**config.mk**
```make
export PLATFORM = ihp-sg13g2
export DESIGN_NAME = seg7_scan_decoder
export DESIGN_NICKNAME = d
export VERILOG_FILES = /design/src/rtl/seg7_pkg.sv /design/src/rtl/seg7_glyph_decode.sv /design/src/rtl/seg7_scan_decoder.sv
export SDC_FILE = /design/constraint.sdc
export NUM_CORES = 1
export LEC_CHECK = 0
export BUFFER_PORTS_ARGS = -buffer_cell sg13g2_buf_4
export CORE_MARGIN = 18
export CORE_UTILIZATION = 50
export DETAILED_ROUTE_END_ITERATION = 6
export PLACE_DENSITY = 0.71
export SLEW_MARGIN = 40
export SYNTH_ARGS = -nofsm -noshare
export SYNTH_HDL_FRONTEND = slang
export SYNTH_SLANG_ARGS = --single-unit
export TNS_END_PERCENT = 100
```
**constraint.sdc**
```tcl
create_clock -name clk_100MHz -period 1.7 [get_ports clk_100MHz]
set_input_delay 0.34 -clock clk_100MHz [delete_from_list [all_inputs] [get_ports clk_100MHz]]
set_output_delay 0.34 -clock clk_100MHz [all_outputs]
set_load 0.02 [all_outputs]
```
**src/rtl/seg7_pkg.sv**
```systemverilog
// seg7_pkg: glyph fonts, digit codes and scan helpers shared by the
// 7-segment scan decoder and its glyph decoder.
package seg7_pkg;

  typedef logic [6:0] seg_t;
  typedef logic [4:0] code_t;

  typedef enum logic [1:0] {
    SCAN_IDLE   = 2'd0,
    SCAN_ACTIVE = 2'd1,
    SCAN_MULTI  = 2'd2
  } scan_kind_e;

  typedef struct packed {
    code_t code;
    logic  dp;
    logic  blank;
    logic  err;
  } digit_t;

  localparam code_t CODE_BLANK = 5'h00;
  localparam code_t CODE_ERR   = 5'h1F;
  localparam code_t CODE_H     = 5'h10;
  localparam code_t CODE_L     = 5'h11;
  localparam code_t CODE_P     = 5'h12;
  localparam code_t CODE_DASH  = 5'h13;
  localparam code_t CODE_N     = 5'h14;
  localparam code_t CODE_O     = 5'h15;

  // Active-high segments, bit 0 = a ... bit 6 = g
  localparam seg_t GLYPH_BLANK = 7'h00;
  localparam seg_t GLYPH_0     = 7'h3F;
  localparam seg_t GLYPH_1     = 7'h06;
  localparam seg_t GLYPH_2     = 7'h5B;
  localparam seg_t GLYPH_3     = 7'h4F;
  localparam seg_t GLYPH_4     = 7'h66;
  localparam seg_t GLYPH_5     = 7'h6D;
  localparam seg_t GLYPH_6     = 7'h7D;
  localparam seg_t GLYPH_7     = 7'h07;
  localparam seg_t GLYPH_8     = 7'h7F;
  localparam seg_t GLYPH_9     = 7'h6F;
  localparam seg_t GLYPH_A     = 7'h77;
  localparam seg_t GLYPH_B     = 7'h7C;
  localparam seg_t GLYPH_C     = 7'h39;
  localparam seg_t GLYPH_D     = 7'h5E;
  localparam seg_t GLYPH_E     = 7'h79;
  localparam seg_t GLYPH_F     = 7'h71;
  localparam seg_t GLYPH_H     = 7'h76;
  localparam seg_t GLYPH_L     = 7'h38;
  localparam seg_t GLYPH_P     = 7'h73;
  localparam seg_t GLYPH_DASH  = 7'h40;
  localparam seg_t GLYPH_N     = 7'h54;
  localparam seg_t GLYPH_O     = 7'h5C;

  localparam digit_t DIGIT_RESET = '{
    code:  CODE_BLANK,
    dp:    1'b0,
    blank: 1'b1,
    err:   1'b0
  };

  function automatic scan_kind_e scan_kind(input logic [3:0] an);
    scan_kind_e k;
    unique case (an)
      4'b1110,
      4'b1101,
      4'b1011,
      4'b0111: k = SCAN_ACTIVE;
      4'b1111: k = SCAN_IDLE;
      default: k = SCAN_MULTI;
    endcase
    return k;
  endfunction

  function automatic logic [1:0] scan_idx(input logic [3:0] an);
    logic [1:0] i;
    unique case (an)
      4'b1101: i = 2'd1;
      4'b1011: i = 2'd2;
      4'b0111: i = 2'd3;
      default: i = 2'd0;
    endcase
    return i;
  endfunction

endpackage

```
**src/rtl/seg7_glyph_decode.sv**
```systemverilog
// seg7_glyph_decode: combinational 7-segment glyph to digit code.
// Letters H L P - n o decode only when SEG7_DEC_LETTERS_EN is defined.
module seg7_glyph_decode
  import seg7_pkg::*;
(
  input  seg_t  seg,
  output code_t code,
  output logic  blank,
  output logic  err
);

  always_comb begin
    code  = CODE_ERR;
    blank = 1'b0;
    err   = 1'b0;
    unique case (1'b1)
      (seg == GLYPH_BLANK): begin
        code  = CODE_BLANK;
        blank = 1'b1;
      end
      (seg == GLYPH_0): code = 5'h00;
      (seg == GLYPH_1): code = 5'h01;
      (seg == GLYPH_2): code = 5'h02;
      (seg == GLYPH_3): code = 5'h03;
      (seg == GLYPH_4): code = 5'h04;
      (seg == GLYPH_5): code = 5'h05;
      (seg == GLYPH_6): code = 5'h06;
      (seg == GLYPH_7): code = 5'h07;
      (seg == GLYPH_8): code = 5'h08;
      (seg == GLYPH_9): code = 5'h09;
      (seg == GLYPH_A): code = 5'h0A;
      (seg == GLYPH_B): code = 5'h0B;
      (seg == GLYPH_C): code = 5'h0C;
      (seg == GLYPH_D): code = 5'h0D;
      (seg == GLYPH_E): code = 5'h0E;
      (seg == GLYPH_F): code = 5'h0F;
`ifdef SEG7_DEC_LETTERS_EN
      (seg == GLYPH_H):    code = CODE_H;
      (seg == GLYPH_L):    code = CODE_L;
      (seg == GLYPH_P):    code = CODE_P;
      (seg == GLYPH_DASH): code = CODE_DASH;
      (seg == GLYPH_N):    code = CODE_N;
      (seg == GLYPH_O):    code = CODE_O;
`endif
      default: begin
        code = CODE_ERR;
        err  = 1'b1;
      end
    endcase
  end

endmodule

```
**src/rtl/seg7_scan_decoder.sv**
```systemverilog
// seg7_scan_decoder: recovers 4-digit frames from a multiplexed 7-seg bus.
// Build option SEG7_DEC_LETTERS_EN enables letter glyphs in the decoder.
module seg7_scan_decoder
  import seg7_pkg::*;
#(
  parameter int unsigned STABLE_CYCLES  = 1000,
  parameter int unsigned TIMEOUT_CYCLES = 2_000_000
) (
  input  logic        clk_100MHz,
  input  logic        reset_button,
  input  logic [7:0]  cathodes,
  input  logic [3:0]  anodes,
  output logic [19:0] digit_code,
  output logic [3:0]  digit_dp,
  output logic [3:0]  digit_blank,
  output logic [3:0]  seg_err,
  output logic        frame_valid,
  output logic        multi_err,
  output logic        stale
);

  localparam int SW = $clog2(STABLE_CYCLES + 1);
  localparam int TW = $clog2(TIMEOUT_CYCLES + 1);

  localparam logic [SW-1:0] STAB_MAX  = SW'(STABLE_CYCLES);
  localparam logic [SW-1:0] STAB_LAST = SW'(STABLE_CYCLES - 1);
  localparam logic [SW-1:0] STAB_ONE  = SW'(1);
  localparam logic [TW-1:0] IDLE_MAX  = TW'(TIMEOUT_CYCLES);
  localparam logic [TW-1:0] IDLE_ONE  = TW'(1);

  logic [11:0]   bus_d;
  logic [11:0]   bus_q;
  logic          chg;
  logic          cap;
  logic          cap_active;
  logic          cap_multi;
  logic          frame_done;
  logic [SW-1:0] stab_cnt;
  logic [TW-1:0] idle_cnt;
  logic [3:0]    seen;
  logic [3:0]    seen_nxt;
  logic          multi_pend;
  logic          pend_nxt;
  scan_kind_e    kind;
  logic [1:0]    idx;
  seg_t          seg_on;
  code_t         dec_code;
  logic          dec_blank;
  logic          dec_err;
  digit_t        dig_new;
  digit_t [3:0]  shadow;
  digit_t [3:0]  frame_q;

  assign bus_d = {anodes, cathodes};

  // Anode and cathode edges land in the same register, so a digit switch
  // is one change and the dwell restarts until both have settled.
  assign chg = (bus_d != bus_q);
  assign cap = !chg && (stab_cnt == STAB_LAST);

  assign kind       = scan_kind(bus_q[11:8]);
  assign idx        = scan_idx(bus_q[11:8]);
  assign cap_active = cap && (kind == SCAN_ACTIVE);
  assign cap_multi  = cap && (kind == SCAN_MULTI);
  assign frame_done = (seen == 4'hF);

  assign seg_on = ~bus_q[6:0];

  seg7_glyph_decode u_glyph (
    .seg   (seg_on),
    .code  (dec_code),
    .blank (dec_blank),
    .err   (dec_err)
  );

  assign dig_new = '{
    code:  dec_code,
    dp:    ~bus_q[7],
    blank: dec_blank,
    err:   dec_err
  };

  // A capture alongside frame completion joins the freshly cleared set
  always_comb begin
    seen_nxt = frame_done ? 4'h0 : seen;
    pend_nxt = frame_done ? 1'b0 : multi_pend;
    if (cap_active) begin
      seen_nxt[idx] = 1'b1;
    end
    if (cap_multi) begin
      seen_nxt = 4'h0;
      pend_nxt = 1'b1;
    end
  end

  always_ff @(posedge clk_100MHz) begin
    if (reset_button) begin
      bus_q    <= 12'hFFF;
      stab_cnt <= '0;
      idle_cnt <= '0;
    end else begin
      bus_q <= bus_d;
      if (chg) begin
        stab_cnt <= '0;
      end else if (stab_cnt != STAB_MAX) begin
        stab_cnt <= stab_cnt + STAB_ONE;
      end
      if (cap_active || cap_multi) begin
        idle_cnt <= '0;
      end else if (idle_cnt != IDLE_MAX) begin
        idle_cnt <= idle_cnt + IDLE_ONE;
      end
    end
  end

  always_ff @(posedge clk_100MHz) begin
    if (reset_button) begin
      seen        <= 4'h0;
      multi_pend  <= 1'b0;
      shadow      <= {4{DIGIT_RESET}};
      frame_q     <= {4{DIGIT_RESET}};
      frame_valid <= 1'b0;
      multi_err   <= 1'b0;
      stale       <= 1'b0;
    end else begin
      seen        <= seen_nxt;
      multi_pend  <= pend_nxt;
      frame_valid <= frame_done;
      if (cap_active) begin
        shadow[idx] <= dig_new;
      end
      if (frame_done) begin
        frame_q   <= shadow;
        multi_err <= multi_pend;
      end
      if (frame_done) begin
        stale <= 1'b0;
      end else if (idle_cnt == IDLE_MAX) begin
        stale <= 1'b1;
      end
    end
  end

  always_comb begin
    digit_code  = '0;
    digit_dp    = '0;
    digit_blank = '0;
    seg_err     = '0;
    for (int i = 0; i < 4; i++) begin
      digit_code[5*i +: 5] = frame_q[i].code;
      digit_dp[i]          = frame_q[i].dp;
      digit_blank[i]       = frame_q[i].blank;
      seg_err[i]           = frame_q[i].err;
    end
  end

endmodule

```
==> qor.txt, run 1 <==
status -> complete, but fails checks
failing checks -> fanout limit
worst r2r path cells -> 9
Die X-Extent -> 174 um
Worst R2R End -> shadow[4]
cells after synthesis -> 546
Mean Syn Cell Area -> 17.3 um^2
fraction of layout cells with a size suffix above 1 -> 11.9%
largest net degree at the start of global routing -> 17
Initial Util -> 50.7%
Final #Nets -> 741
first-pass detailed-route iteration total -> 4
Slowest-stage cell, CP -> dfrbpq_1
worst path bufs/invs -> 3
final setup skew -> 0.00451 ns
well tap count -> 0
clock buffer depth -> 2
Post-Route WL -> 15500 um
CTS tree -> built
wire length on Metal4 -> 538 um
Final GP Congestion -> 0.495
CP most frequent cell -> buf_2
Top Family by Delay on Critical Path -> simple AND/OR/NAND/NOR gates
max incr delay on CP -> 0.28 ns
count of cell types in the netlist -> 35
WHS Endpoint -> digit_code[15]
first-pass GRT wire length -> 25800 um
Die Ht -> 174 um
FF+latch count, synth -> 107
Routed Antenna Nets -> 0
CP required -> 1.91 ns
HP Class -> input port to flip-flop
clock transition at the registers of the reported paths -> 0.04 ns
WS Path Type -> flip-flop to flip-flop
post-synthesis sequential area ratio -> 55.4%
cts hold-fix bufs -> 0
DR vias/cell -> 5.41
H-tree levels -> 4
Synth warnings -> 1
latest clock arrival within the worst-skew pair -> 0.34 ns
Std-Cell Rows -> 36
CP startpoint kind -> flip-flop
final setup vio count -> 0
Total GRT Usage -> 7.32%
Hold Crit Start -> reset_button
CP Data Arrival Time -> 1.76 ns
Setup crit end kind -> flip-flop
DR WL Metal3 -> 6870 um
Core Region -> 18700 um^2
initial antenna violation count -> 0
Fmax -> 0.642 GHz
hold path depth -> 2
placement-stage cell area -> 11000 um^2
reg2reg start -> bus_q[10]
mux share of post-synthesis cell area -> 2.15%
clk root buf -> buf_4
IO buf count -> 48
fin area -> 11400 um^2
Netlist Area Pre-Place -> 9470 um^2
Cell Pwr Density -> 425 nW/um^2
Simple-Gate Fraction of Synth Area -> 24.3%
DRC viols -> 0
CP cell instances -> xor2_1 > nor4_1 > nand4_1 > buf_2 > nor4_2 > buf_8 > buf_2 > o21ai_1 > a21oi_1
P_leak -> 511 nW
CTS buffer count -> 17
WL Metal2 -> 8030 um
RSZ-0062 raised after global routing -> no
Boundary Pins -> 49
total gr overflow -> 0
vias in the first global route -> 4182
Crit Path Max Fanout -> 8
Slew HR -> 82.2%
ant diodes -> 0
Initial DRC Count -> 156
die area -> 30100 um^2
DR vias -> 3950
DR WL/cell -> 21.2 um
worst slew pin tran -> 0.447 ns
Final HPWL DP -> 12200 um
stages on the worst setup path -> 9
Final Max Slew Viols -> 0
Period minus WS final -> 1.56 ns
final worst-path cycle share -> 91.6%
area grow syn2layout -> 20.9%
R2R Setup Slk -> 0.14 ns
post-synthesis xor/xnor area fraction -> 6.59%
main flop type after synthesis -> dfrbpq_1
post-synthesis compound-gate area fraction -> 6.78%
combinational family with the most area after synthesis -> simple AND/OR/NAND/NOR gates
MaxCap Viol Count -> 0
DP Worst Slack -> -0.0550 ns
clk sinks -> 107
max-fanout violation count -> 1
final setup margin -> 0.142 ns
VDD IR max -> 11.9 mV
Final Hold Viols -> 0
## worst max-delay path by stage
stage                      startpoint          to  slack [ns]
after CTS                 stab_cnt[2]   shadow[4]        0.01
after global routing      stab_cnt[7]  shadow[26]       0.005
after detailed placement  cathodes[2]   shadow[4]       -0.05
after floorplan           cathodes[2]   shadow[6]        0.20
final                       bus_q[10]   shadow[4]        0.14
after global placement    cathodes[2]   shadow[5]       0.005
## metrics by stage
| stage | TNS [ns] | power (mW) | std cells | util [%] | hold slack [ns] |
|---|---|---|---|---|---|
| finish | 0 | 4.86 | 730 | 61.2 | 0.155 |
| CTS | 0 | 4.90 | 728 | 61.0 | 0.141 |
| floorplan | 0 | 3.55 | 652 | - | 0.271 |
| global route | 0 | 5.02 | 730 | 61.2 | 0.127 |
| detailed placement | -0.206 | 3.60 | 706 | 58.8 | 0.285 |
| global placement | 0 | 3.59 | 706 | 58.8 | 0.281 |
## cell usage in the layout (no fill, tap or decap), drive strengths merged, types with 12 or more instances in the layout
cell / synthesis / layout
a21oi: 48 / 48
buf: 41 / 114
dfrbpq: 107 / 107
inv: 15 / 20
nand2: 83 / 83
nand2b: 13 / 13
nand3: 17 / 17
nand4: 13 / 13
nor2: 50 / 50
nor2b: 16 / 16
nor3: 12 / 12
nor4: 19 / 19
o21ai: 13 / 13
or2: 16 / 16
tiehi: 1 / 107
xnor2: 19 / 19
xor2: 24 / 24
## cell families (layout without fill, tap and decap cells)
kind of cell | Yosys count | in the layout
other | 1 | 107
AO/OA/AOI/OAI | 68 | 68
AND/OR/NAND/NOR | 260 | 260
flip-flops | 107 | 107
buffers and inverters | 56 | 134
XOR/XNOR | 43 | 43
multiplexers | 11 | 11
## worst register-to-register path, stage by stage, from the launching register on
cell,delay (ns)
dfrbpq_1,0.28
xor2_1,0.11
nor4_1,0.21
nand4_1,0.15
buf_2,0.15
nor4_2,0.15
buf_8,0.13
buf_2,0.10
o21ai_1,0.07
a21oi_1,0.09
## registers in the layout, indices dropped and copies added, names as in the netlist, 4 cells and up
| signal | flops |
|---|---|
| digit_code | 20 |
| shadow | 28 |
| seen | 4 |
| idle_cnt | 21 |
| stab_cnt | 10 |
| bus_q | 12 |
| digit_dp | 4 |
| digit_blank | 4 |
## Yosys cell counts (14+ instances only)
cell / count / area share (%)
xor2_1: 24 / 3.7
a21oi_1: 48 / 4.6
dfrbpq_1: 107 / 55
buf_1: 34 / 2.6
xnor2_1: 19 / 2.9
nand3_1: 17 / 1.6
nor4_1: 14 / 1.6
nor2_1: 50 / 3.8
or2_1: 16 / 1.5
nand2_1: 82 / 6.3
nor2b_1: 16 / 1.5
inv_1: 15 / 0.86
## report_power, final
group	internal (mW)	switching (mW)
registers	3.37	0.0211
logic	0.0658	0.108
clock network	0.719	0.575
## cell type report
class | count | area (um^2)
Inverter | 15 | 81.6
Clock inverter | 5 | 27.2
Timing Repair Buffer | 97 | 1130
Clock buffer | 17 | 392
Tie cell | 107 | 777
Multi-Input combinational cell | 382 | 3790
Sequential cell | 107 | 5240
Fill cell | 972 | 7240
## what timing repair did
item / in CTS / in global routing
setup buffers: 0 / 2
resized for setup: 0 / 4
endpoints found under the setup margin: 0 / 26
## routing by layer
metal   part of all wire, %  vias to the layer above  track usage, %
Metal1                    -                     2158               -
Metal2                   52                     1702            18.5
Metal3                   44                       85            11.5
Metal4                  3.5                        5           0.119
Metal5                 0.18                        -               0
No activity file was read; power rests on OpenSTA's default activity.
==> run 2: changes to the inputs <==
--- a/config.mk
+++ b/config.mk
@@ -6,7 +6,6 @@
 export NUM_CORES = 1
 export LEC_CHECK = 0
 export BUFFER_PORTS_ARGS = -buffer_cell sg13g2_buf_4
-export CORE_MARGIN = 18
 export CORE_UTILIZATION = 50
 export DETAILED_ROUTE_END_ITERATION = 6
 export PLACE_DENSITY = 0.71
==> qor.txt, run 2 (synthesis gave the netlist of run 1 again) <==
Setup crit end kind -> flip-flop
Fmax -> 0.646 GHz
Final Max Slew Viols -> 0
CP most frequent cell -> nor4_2
total gr overflow -> 0
Crit Path Max Fanout -> 8
status -> complete, but fails checks
final worst-path cycle share -> 91.1%
Psw -> 0.721 mW
R2R Setup Slk -> 0.15 ns
Initial DRC Count -> 161
Die Ht -> 173 um
DR vias/cell -> 5.43
Core Region -> 18700 um^2
fin area -> 11400 um^2
clock buffer depth -> 2
clk sinks -> 107
IO buf count -> 48
Pint -> 4.16 mW
Cell Pwr Density -> 428 nW/um^2
final setup skew -> 0.0114 ns
ant diodes -> 0
cts hold-fix bufs -> 0
fraction of layout cells with a size suffix above 1 -> 11.4%
vias in the first global route -> 4217
max incr delay on CP -> 0.22 ns
Slowest-stage cell, CP -> dfrbpq_1
well tap count -> 0
DR vias -> 3945
CP startpoint kind -> flip-flop
commonest non-fill, non-tap cells in the layout -> dfrbpq_1 (107), tiehi (107), nand2_1 (82), nor2_1 (50), buf_4 (50)
MaxCap Viol Count -> 0
Switching Share -> 14.8%
Die X-Extent -> 173 um
WL Metal2 -> 8130 um
H-tree levels -> 4
worst path bufs/invs -> 2
Final #Nets -> 738
DR WL/cell -> 21.0 um
latest clock arrival within the worst-skew pair -> 0.35 ns
Final Hold Viols -> 0
first-pass detailed-route iteration total -> 4
DRC viols -> 0
DR WL Metal3 -> 6930 um
Period minus WS final -> 1.55 ns
VDD IR max -> 7.42 mV
Std-Cell Rows -> 36
clock network power share -> 26.9%
Placed Cells incl. Taps -> 705
CP Data Arrival Time -> 1.78 ns
post-route insts no fill -> 727
clock transition at the registers of the reported paths -> 0.04 ns
worst slew pin tran -> 0.440 ns
CTS buffer count -> 17
Boundary Pins -> 49
CTS tree -> built
die area -> 29800 um^2
area grow syn2layout -> 20.4%
Routed Antenna Nets -> 0
Top Family by Delay on Critical Path -> simple AND/OR/NAND/NOR gates
largest net degree at the start of global routing -> 17
FILL cells -> 982
CP cell instances -> nand3_1 > nor4_2 > nand4_1 > buf_4 > nor4_2 > buf_2 > mux2_1 > or2_1
Total GRT Usage -> 7.37%
most flop-heavy register -> shadow
HP Class -> input port to flip-flop
Post-Route WL -> 15300 um
CP required -> 1.93 ns
top sig layer -> Metal4
CP endpoint -> shadow[1]
Post-CTS Setup Bufs -> 0
placement-stage cell area -> 10900 um^2
Worst R2R End -> shadow[1]
max reg flops -> 28
Sequential Power Share -> 69.5%
first-pass GRT wire length -> 25500 um
Slew HR -> 82.5%
post_cts resized -> 0
wire length on Metal4 -> 198 um
RSZ-0062 raised after global routing -> no
failing checks -> fanout limit
initial antenna violation count -> 0
final setup vio count -> 0
P_leak -> 510 nW
Final GP Congestion -> 0.489
stages on the worst setup path -> 8
final setup margin -> 0.152 ns
WS Path Type -> flip-flop to flip-flop
reg2reg start -> stab_cnt[2]
Final HPWL DP -> 12000 um
DP Worst Slack -> -0.0676 ns
Initial Util -> 50.7%
clk root buf -> buf_4
worst r2r path cells -> 8
CP startpoint -> stab_cnt[2]
Comb pwr share -> 3.6%
max-fanout violation count -> 1
Final Core Density -> 61.0%
==> run 2: area by class of cell <==
cell class,count,area (um^2),area share [%]
tie cells,107,777,6.81
clock buffers,17,392,3.44
flip-flops and latches,107,5240,46.0
repair buffers,94,1080,9.44
multi-input cells,382,3800,33.4
inverters,15,81.6,0.716
clock inverters,5,27.2,0.239
==> run 2: per-stage QoR <==
| step | setup TNS, ns | hold WS (ns) | total power, mW |
|---|---|---|---|
| 2_1_floorplan | 0 | 0.271 | 3.55 |
| 4_1_cts | 0 | 0.164 | 4.91 |
| 3_3_place_gp | -0.0163 | 0.287 | 3.59 |
| 5_1_grt | 0 | 0.135 | 5.03 |
| 3_5_place_dp | -0.625 | 0.287 | 3.60 |
| 6_report | 0 | 0.185 | 4.88 |
==> run 2: power by group through the flow <==
stage	registers, mW	clock network [mW]	logic (mW)
after detailed placement	3.43	0	0.168
after global placement	3.43	0	0.163
after floorplan	3.42	0	0.131
final	3.39	1.31	0.175
after global routing	3.39	1.44	0.196
after CTS	3.39	1.35	0.168
==> run 2: metal layers <==
metal   track usage, %  up-vias
Metal1               -     2160
Metal2            18.5     1736
Metal3            11.7       49
Metal4               0        0
Metal5               0        -
==> run 2: worst min-delay path by stage <==
stage,from,endpoint,depth (start not counted)
floorplan,shadow[21],digit_code[12],2
global placement,shadow[30],digit_code[18],2
detailed placement,shadow[31],digit_code[19],2
CTS,anodes[1],bus_q[9],2
global route,anodes[1],bus_q[9],2
finish,anodes[1],bus_q[9],2
==> run 3: changes to the inputs <==
--- a/config.mk
+++ b/config.mk
@@ -7,6 +7,7 @@
 export LEC_CHECK = 0
 export BUFFER_PORTS_ARGS = -buffer_cell sg13g2_buf_4
 export CORE_UTILIZATION = 50
+export CTS_BUF_LIST = sg13g2_buf_8 sg13g2_buf_16
 export DETAILED_ROUTE_END_ITERATION = 6
 export PLACE_DENSITY = 0.71
 export SLEW_MARGIN = 40
==> qor.txt, run 3 (synthesis gave the netlist of run 1 again) <==
total gr overflow -> 0
Crit Path Max Fanout -> 7
fin area -> 11800 um^2
Slowest-stage cell, CP -> dfrbpq_1
Die Ht -> 173 um
Slew HR -> 82.8%
Setup crit end kind -> flip-flop
MaxCap Viol Count -> 0
final setup vio count -> 0
placement-stage cell area -> 10900 um^2
Period minus WS final -> 1.59 ns
CTS buffer count -> 17
Top Family by Delay on Critical Path -> simple AND/OR/NAND/NOR gates
worst path bufs/invs -> 3
Cell Pwr Density -> 486 nW/um^2
total power -> 5.71 mW
Core Region -> 18700 um^2
final worst-path cycle share -> 93.4%
max reg flops -> 28
Final #Nets -> 738
Final Hold Viols -> 0
Final GP Congestion -> 0.489
ant diodes -> 0
Total GRT Usage -> 7.56%
Post-CTS Setup Bufs -> 0
CP Data Arrival Time -> 1.75 ns
largest net degree at the start of global routing -> 17
initial antenna violation count -> 0
clock transition at the registers of the reported paths -> 0.03 ns
most flop-heavy register -> shadow
VDD IR max -> 6.56 mV
first-pass detailed-route iteration total -> 4
CP startpoint kind -> flip-flop
final setup skew -> 0.00513 ns
CP required -> 1.86 ns
Initial DRC Count -> 166
die area -> 29800 um^2
Final Max Slew Viols -> 0
Boundary Pins -> 49
DR WL/cell -> 21.3 um
clk root buf -> buf_8
fraction of layout cells with a size suffix above 1 -> 11.4%
P_leak -> 500 nW
commonest non-fill, non-tap cells in the layout -> dfrbpq_1 (107), tiehi (107), nand2_1 (82), nor2_1 (50), buf_4 (49)
status -> complete, but fails checks
first-pass GRT wire length -> 26000 um
Placed Cells incl. Taps -> 705
IO buf count -> 48
clock buffer depth -> 2
Die X-Extent -> 173 um
Post-Route WL -> 15500 um
max incr delay on CP -> 0.22 ns
H-tree levels -> 4
CP most frequent cell -> buf_1
max-fanout violation count -> 1
Final HPWL DP -> 12000 um
failing checks -> fanout limit
clk sinks -> 107
Final Core Density -> 62.9%
Routed Antenna Nets -> 0
worst slew pin tran -> 0.431 ns
Initial Util -> 50.7%
latest clock arrival within the worst-skew pair -> 0.30 ns
Std-Cell Rows -> 36
RSZ-0062 raised after global routing -> no
DRC viols -> 0
DR vias -> 3957
well tap count -> 0
vias in the first global route -> 4247
post-route insts no fill -> 727
DR vias/cell -> 5.44
HP Class -> input port to flip-flop
WS Path Type -> flip-flop to flip-flop
CTS tree -> built
area grow syn2layout -> 24.2%
Fmax -> 0.630 GHz
CP cell instances -> nand3_1 > nor4_2 > nand4_1 > buf_4 > buf_1 > nor4_1 > buf_1 > nand2b_1 > a21oi_1
run 3: power breakdown:
group	internal (mW)	switching, mW	total [mW]
logic	0.0653	0.110	0.176
registers	3.38	0.0201	3.40
clock network	1.42	0.715	2.13
total	4.86	0.846	5.71
run 3: final cells by class:
cell class	instances	area [um^2]
Multi-Input combinational cell	382	3800
Tie cell	107	777
Fill cell	954	6930
Inverter	15	81.6
Sequential cell	107	5240
Clock inverter	5	27.2
Clock buffer	17	749
Timing Repair Buffer	94	1080
run 3: path summary, 6_finish.rpt:
check             slack (ns)        start        endpoint  cells after the start
setup / recovery        0.11  stab_cnt[2]      shadow[26]                      9
hold / removal          0.23  cathodes[0]        bus_q[0]                      2
setup reg to reg        0.11  stab_cnt[2]      shadow[26]                      9
hold reg to reg         0.29   shadow[31]  digit_code[19]                      2
run 3: timing repair:
action                     CTS  global route
setup endpoints to repair    0             8
gates resized for setup      0             3
hold buffers                 0             0
run 3: stage by stage:
step,hold WS [ns],setup slack (ns),setup TNS [ns]
after CTS,0.223,0.0537,0
after global placement,0.287,-0.00816,-0.0163
after detailed placement,0.287,-0.0676,-0.625
final,0.235,0.112,0
after global routing,0.208,0.00919,0
after floorplan,0.271,0.199,0
run 3: metal layers:
metal   wire length [um]  track usage (%)
Metal2              8410             19.1
Metal4                74                0
Metal3              7010             11.9
Metal5                 0                0
